<file path="config.mk">
export PLATFORM = asap7
export DESIGN_NAME = imm_gen_pipe
export DESIGN_NICKNAME = d
export VERILOG_FILES = /design/src/rtl/imm_gen_pipe.sv
export SDC_FILE = /design/constraint.sdc
export NUM_CORES = 1
export LEC_CHECK = 0
export BUFFER_PORTS_ARGS = -buffer_cell BUFx2_ASAP7_75t_R
export CAP_MARGIN = 25
export CORE_MARGIN = 1
export CORE_UTILIZATION = 40
export CORNER = WC
export CTS_CLUSTER_SIZE = 24
export DETAILED_ROUTE_END_ITERATION = 16
export GPL_TIMING_DRIVEN = 1
export PLACE_DENSITY = 0.7
export SLEW_MARGIN = 20
export SYNTH_ARGS = -nofsm -noshare
export SYNTH_HDL_FRONTEND = slang
export SYNTH_SLANG_ARGS = --single-unit
</file>
<file path="constraint.sdc">
# times in ps, capacitances in fF
create_clock -name clk -period 1531 [get_ports clk]
set_input_delay 76.55 -clock clk [delete_from_list [all_inputs] [get_ports clk]]
set_output_delay 76.55 -clock clk [all_outputs]
set_load 2 [all_outputs]
</file>
<file path="src/rtl/imm_gen_pipe.sv">
// RV immediate generator with a 2-entry output buffer.
// Decodes I/S/B/U/J immediates and counts unsupported opcodes.
module imm_gen_pipe #(
    parameter int XLEN  = 64,
    parameter int CNT_W = 16
) (
    input  logic             clk,
    input  logic             rst_n,
    input  logic             in_valid,
    output logic             in_ready,
    input  logic [31:0]      instruction,
    output logic             out_valid,
    input  logic             out_ready,
    output logic [XLEN-1:0]  out_imm,
    output logic [2:0]       out_fmt,
    output logic             out_illegal,
    input  logic             clr_cnt,
    output logic [CNT_W-1:0] illegal_cnt
);

    localparam logic [2:0] FMT_NONE = 3'd0;
    localparam logic [2:0] FMT_I    = 3'd1;
    localparam logic [2:0] FMT_S    = 3'd2;
    localparam logic [2:0] FMT_B    = 3'd3;
    localparam logic [2:0] FMT_U    = 3'd4;
    localparam logic [2:0] FMT_J    = 3'd5;

    typedef struct packed {
        logic [XLEN-1:0] imm;
        logic [2:0]      fmt;
        logic            illegal;
    } entry_t;

    entry_t     dec;
    entry_t     mem [2];
    logic       wr_ptr;
    logic       rd_ptr;
    logic [1:0] count;
    logic       push;
    logic       pop;
    logic [6:0] opcode;

    assign opcode = instruction[6:0];

    always_comb begin
        dec.fmt     = FMT_NONE;
        dec.illegal = 1'b0;
        unique case (opcode)
            7'b0000011,
            7'b0010011,
            7'b0011011,
            7'b1100111: dec.fmt = FMT_I;
            7'b0100011: dec.fmt = FMT_S;
            7'b1100011: dec.fmt = FMT_B;
            7'b0110111,
            7'b0010111: dec.fmt = FMT_U;
            7'b1101111: dec.fmt = FMT_J;
            7'b0110011,
            7'b0111011,
            7'b1110011,
            7'b0001111: dec.fmt = FMT_NONE;
            default:    dec.illegal = 1'b1;
        endcase
    end

    // Fill with the sign bit, then overwrite the low bits per format.
    always_comb begin
        dec.imm = '0;
        unique case (dec.fmt)
            FMT_I: begin
                dec.imm = {XLEN{instruction[31]}};
                dec.imm[11:0] = instruction[31:20];
            end
            FMT_S: begin
                dec.imm = {XLEN{instruction[31]}};
                dec.imm[11:0] = {instruction[31:25], instruction[11:7]};
            end
            FMT_B: begin
                dec.imm = {XLEN{instruction[31]}};
                dec.imm[12:0] = {instruction[31], instruction[7],
                                 instruction[30:25], instruction[11:8],
                                 1'b0};
            end
            FMT_U: begin
                dec.imm = {XLEN{instruction[31]}};
                dec.imm[31:0] = {instruction[31:12], 12'b0};
            end
            FMT_J: begin
                dec.imm = {XLEN{instruction[31]}};
                dec.imm[20:0] = {instruction[31], instruction[19:12],
                                 instruction[20], instruction[30:21],
                                 1'b0};
            end
            default: dec.imm = '0;
        endcase
    end

    assign in_ready  = (count != 2'd2);
    assign out_valid = (count != 2'd0);
    assign push      = in_valid & in_ready;
    assign pop       = out_valid & out_ready;

    assign out_imm     = mem[rd_ptr].imm;
    assign out_fmt     = mem[rd_ptr].fmt;
    assign out_illegal = mem[rd_ptr].illegal;

    always_ff @(posedge clk or negedge rst_n) begin
        if (!rst_n) begin
            wr_ptr <= 1'b0;
            rd_ptr <= 1'b0;
            count  <= 2'd0;
            for (int i = 0; i < 2; i++) begin
                mem[i] <= '0;
            end
        end else begin
            if (push) begin
                mem[wr_ptr] <= dec;
                wr_ptr      <= ~wr_ptr;
            end
            if (pop) begin
                rd_ptr <= ~rd_ptr;
            end
            unique case ({push, pop})
                2'b10:   count <= count + 2'd1;
                2'b01:   count <= count - 2'd1;
                default: count <= count;
            endcase
        end
    end

    always_ff @(posedge clk or negedge rst_n) begin
        if (!rst_n) begin
            illegal_cnt <= '0;
        end else if (clr_cnt) begin
            illegal_cnt <= '0;
        end else if (push && dec.illegal && (illegal_cnt != '1)) begin
            illegal_cnt <= illegal_cnt + CNT_W'(1);
        end
    end

endmodule

</file>
==> flow_summary.json <==
{
  "ys_warn_count": 1,
  "htreeDepth": 3,
  "crit_family": "simple AND/OR/NAND/NOR gates",
  "leakage_uw": 0.874,
  "cts_tree": "done",
  "layout-drive-gt1-share": 0.355,
  "grt_use_m2": 0.173,
  "wirelength_mm": 1.62,
  "finalClockSkew_ps": 6.77,
  "grt_pass1_wl_mm": 2.55,
  "clk_pin_slew_ps": 44,
  "switching_share": 0.409,
  "ir_worst_vdd_mv": 0.804,
  "crit_buf_inv": 2,
  "cts_root_buffer": "BUFx4",
  "synth_area_leader_cell": "DFFASRHQNx1",
  "portBuffers": 122,
  "drv_cap": 0,
  "fin_util": 0.480,
  "worst_slack_ps": 875,
  "placed_cell_area_um2": 88.6,
  "fin_crit_sh": 0.428,
  "vias": 5560,
  "tightest_slew_ps": 235,
  "slowest_delay_ps": 150,
  "slew_headroom": 0.265,
  "setup.worst_path.start": "count[1]",
  "chipWidth_um": 15.9,
  "cts_max_path_buffers": 2,
  "status": "complete, no violations",
  "fp-row-count": 51,
  "grt_pass1_vias": 5226,
  "drtIter0Drc": 147,
  "cp_slowest_cell": "BUFx2",
  "postSynthAreaPerCell_um2": 0.135,
  "yosysMostFrequentCell": "DFFASRHQNx1",
  "combPwrFrac": 0.541,
  "core_um2": 190,
  "drt-m2-wl_um": 576,
  "postCtsSetupBuffers": 0,
  "dr_wl_m4_um": 205,
  "drtPass1Iterations": 4,
  "rr_endpoint": "mem[3]",
  "ff2ff_path_depth": 7,
  "finalSetupTns_ps": 0,
  "p_per_area_mw_per_mm2": 2920,
  "via_per_inst": 6.57,
  "die_h_um": 15.9,
  "grt_util_m4": 0.0339,
  "path_cells": "INVx1, NAND2x1, NAND2x1, OR2x2, BUFx2, OR2x2, OA21x2",
  "setup_viol": 0,
  "globalplace.congestion": 0.569,
  "multi_input_area_um2": 34.1,
  "cp_data_arrival_time_ps": 725,
  "critPathRequiredTime_ps": 1600,
  "dieArea_um2": 253,
  "grt_use_total": 0.0789,
  "timing.critical_path.from_type": "flop",
  "synthCells": 572,
  "fmax_mhz": 1520,
  "end_kind": "flop",
  "r2r_setup_slack_ps": 875,
  "hold_viol_final": 0,
  "busiest_layer": "M2",
  "drc_errors": 0,
  "min_period_ps": 656,
  "synth_top_cells_by_count": "92 x DFFASRHQNx1, 80 x NAND2x1, 72 x INVx1",
  "start_util": 0.406,
  "async_flop_share": 1.00,
  "ioPinCount": 123,
  "nNetsFinal": 776,
  "ys_types": 27,
  "dr_wl_m3_um": 779,
  "numCtsBuffers": 9,
  "antenna_left": 0,
  "grt.m3_usage": 0.158,
  "slew_violations": 0,
  "n_antenna_cell": 0,
  "cts_hold_buffers": 0,
  "fin_area_um2": 91.4,
  "cts_sinks": 92,
  "p_int_uw": 157,
  "seq_area_frac_synth": 0.451,
  "cts_resized": 0,
  "synth_ff_type": "DFFASRHQNx1",
  "pre_cts_ws_ps": 897,
  "wl_per_cell_um": 1.92,
  "hold_class": "in2async",
  "grt_max_degree": 58,
  "synth_top_area_frac": 0.451,
  "switchingPower_uw": 109,
  "crit_type": "reg2reg",
  "dpl.hpwl_mm": 1.22,
  "seqPwrFrac": 0.338,
  "timing.rr.start": "count[1]",
  "overflow": 0,
  "synthesis.area_um2": 77.2,
  "worstPathMaxFanout": 32,
  "synth_area_leaders": "DFFASRHQNx1 45%, OA21x2 9.4%, NAND2x1 9.1%",
  "clockPowerShare": 0.121,
  "grt_setup_unrepaired": "false",
  "area_growth_pct": 18.4,
  "seqCellArea_um2": 34.9,
  "fillerInstances": 998,
  "clk_latency_ps": 97,
  "holdWs_ps": 7.39,
  "ys_ff_latch": 92
}
stage by stage:
stage               power [µW]  std cells
finish                     267        846
global route               278        846
CTS                        267        841
detailed placement         236        825
global placement           233        823
floorplan                  204        663
routing by layer:
metal / part of all wire / vias to the layer above
M7: 0 / -
M3: 0.48 / 354
M4: 0.13 / 73
M6: 0 / 0
M2: 0.36 / 3040
M5: 0.037 / 0
M1: - / 2093
cells in the final DEF, fill, tap and decap left out, drive strengths merged, types with 11 or more instances in the layout:
master and n:
AOI22 30, AND2 25, TIEHI 92, INV 77, BUF 144, AND3 11
NAND2 80, NOR2 20, DFFASRHQN 92, AOI21 12, OA21 71, AO21 42
cell families (layout without fill, tap and decap cells):
kind of cell | Yosys count | after routing | synth area share
buffers and inverters | 141 | 222 | 0.107
AO/OA/AOI/OAI | 172 | 172 | 0.247
AND/OR/NAND/NOR | 164 | 164 | 0.190
flip-flops | 92 | 92 | 0.451
other | 1 | 92 | 0.000566
XOR/XNOR | 2 | 2 | 0.00415
cell type report:
cell class / count / share of cell area
Clock buffer: 10 / 0.0120
Clock inverter: 6 / 0.00845
Tie cell: 92 / 0.0440
Multi-Input combinational cell: 338 / 0.373
Timing Repair Buffer: 134 / 0.114
Tap cell: 102 / 0.0325
Sequential cell: 92 / 0.381
Inverter: 72 / 0.0344
power groups by stage:
stage	sequential (µW)	clock (µW)	combinational (µW)
final	90.3	32.3	144
after global routing	91.6	34.4	152
after CTS	90.3	32.5	144
after detailed placement	91.9	0	144
after global placement	92.9	0	140
after floorplan	89.3	0	115
worst max path at each step:
stage          slack, ps               to  cells after the start
6_report             875           mem[3]                      7
5_1_grt              858           mem[3]                      7
4_1_cts              887           mem[3]                      7
3_5_place_dp         897           mem[3]                      7
3_3_place_gp         905           mem[3]                      7
2_1_floorplan       1028  illegal_cnt[13]                      6
sequential cells by signal (all words and copies together), names as in the netlist:
signal       count
count            2
illegal_cnt     16
mem             72
rd_ptr           1
wr_ptr           1
(Power assumes the default switching activity.)
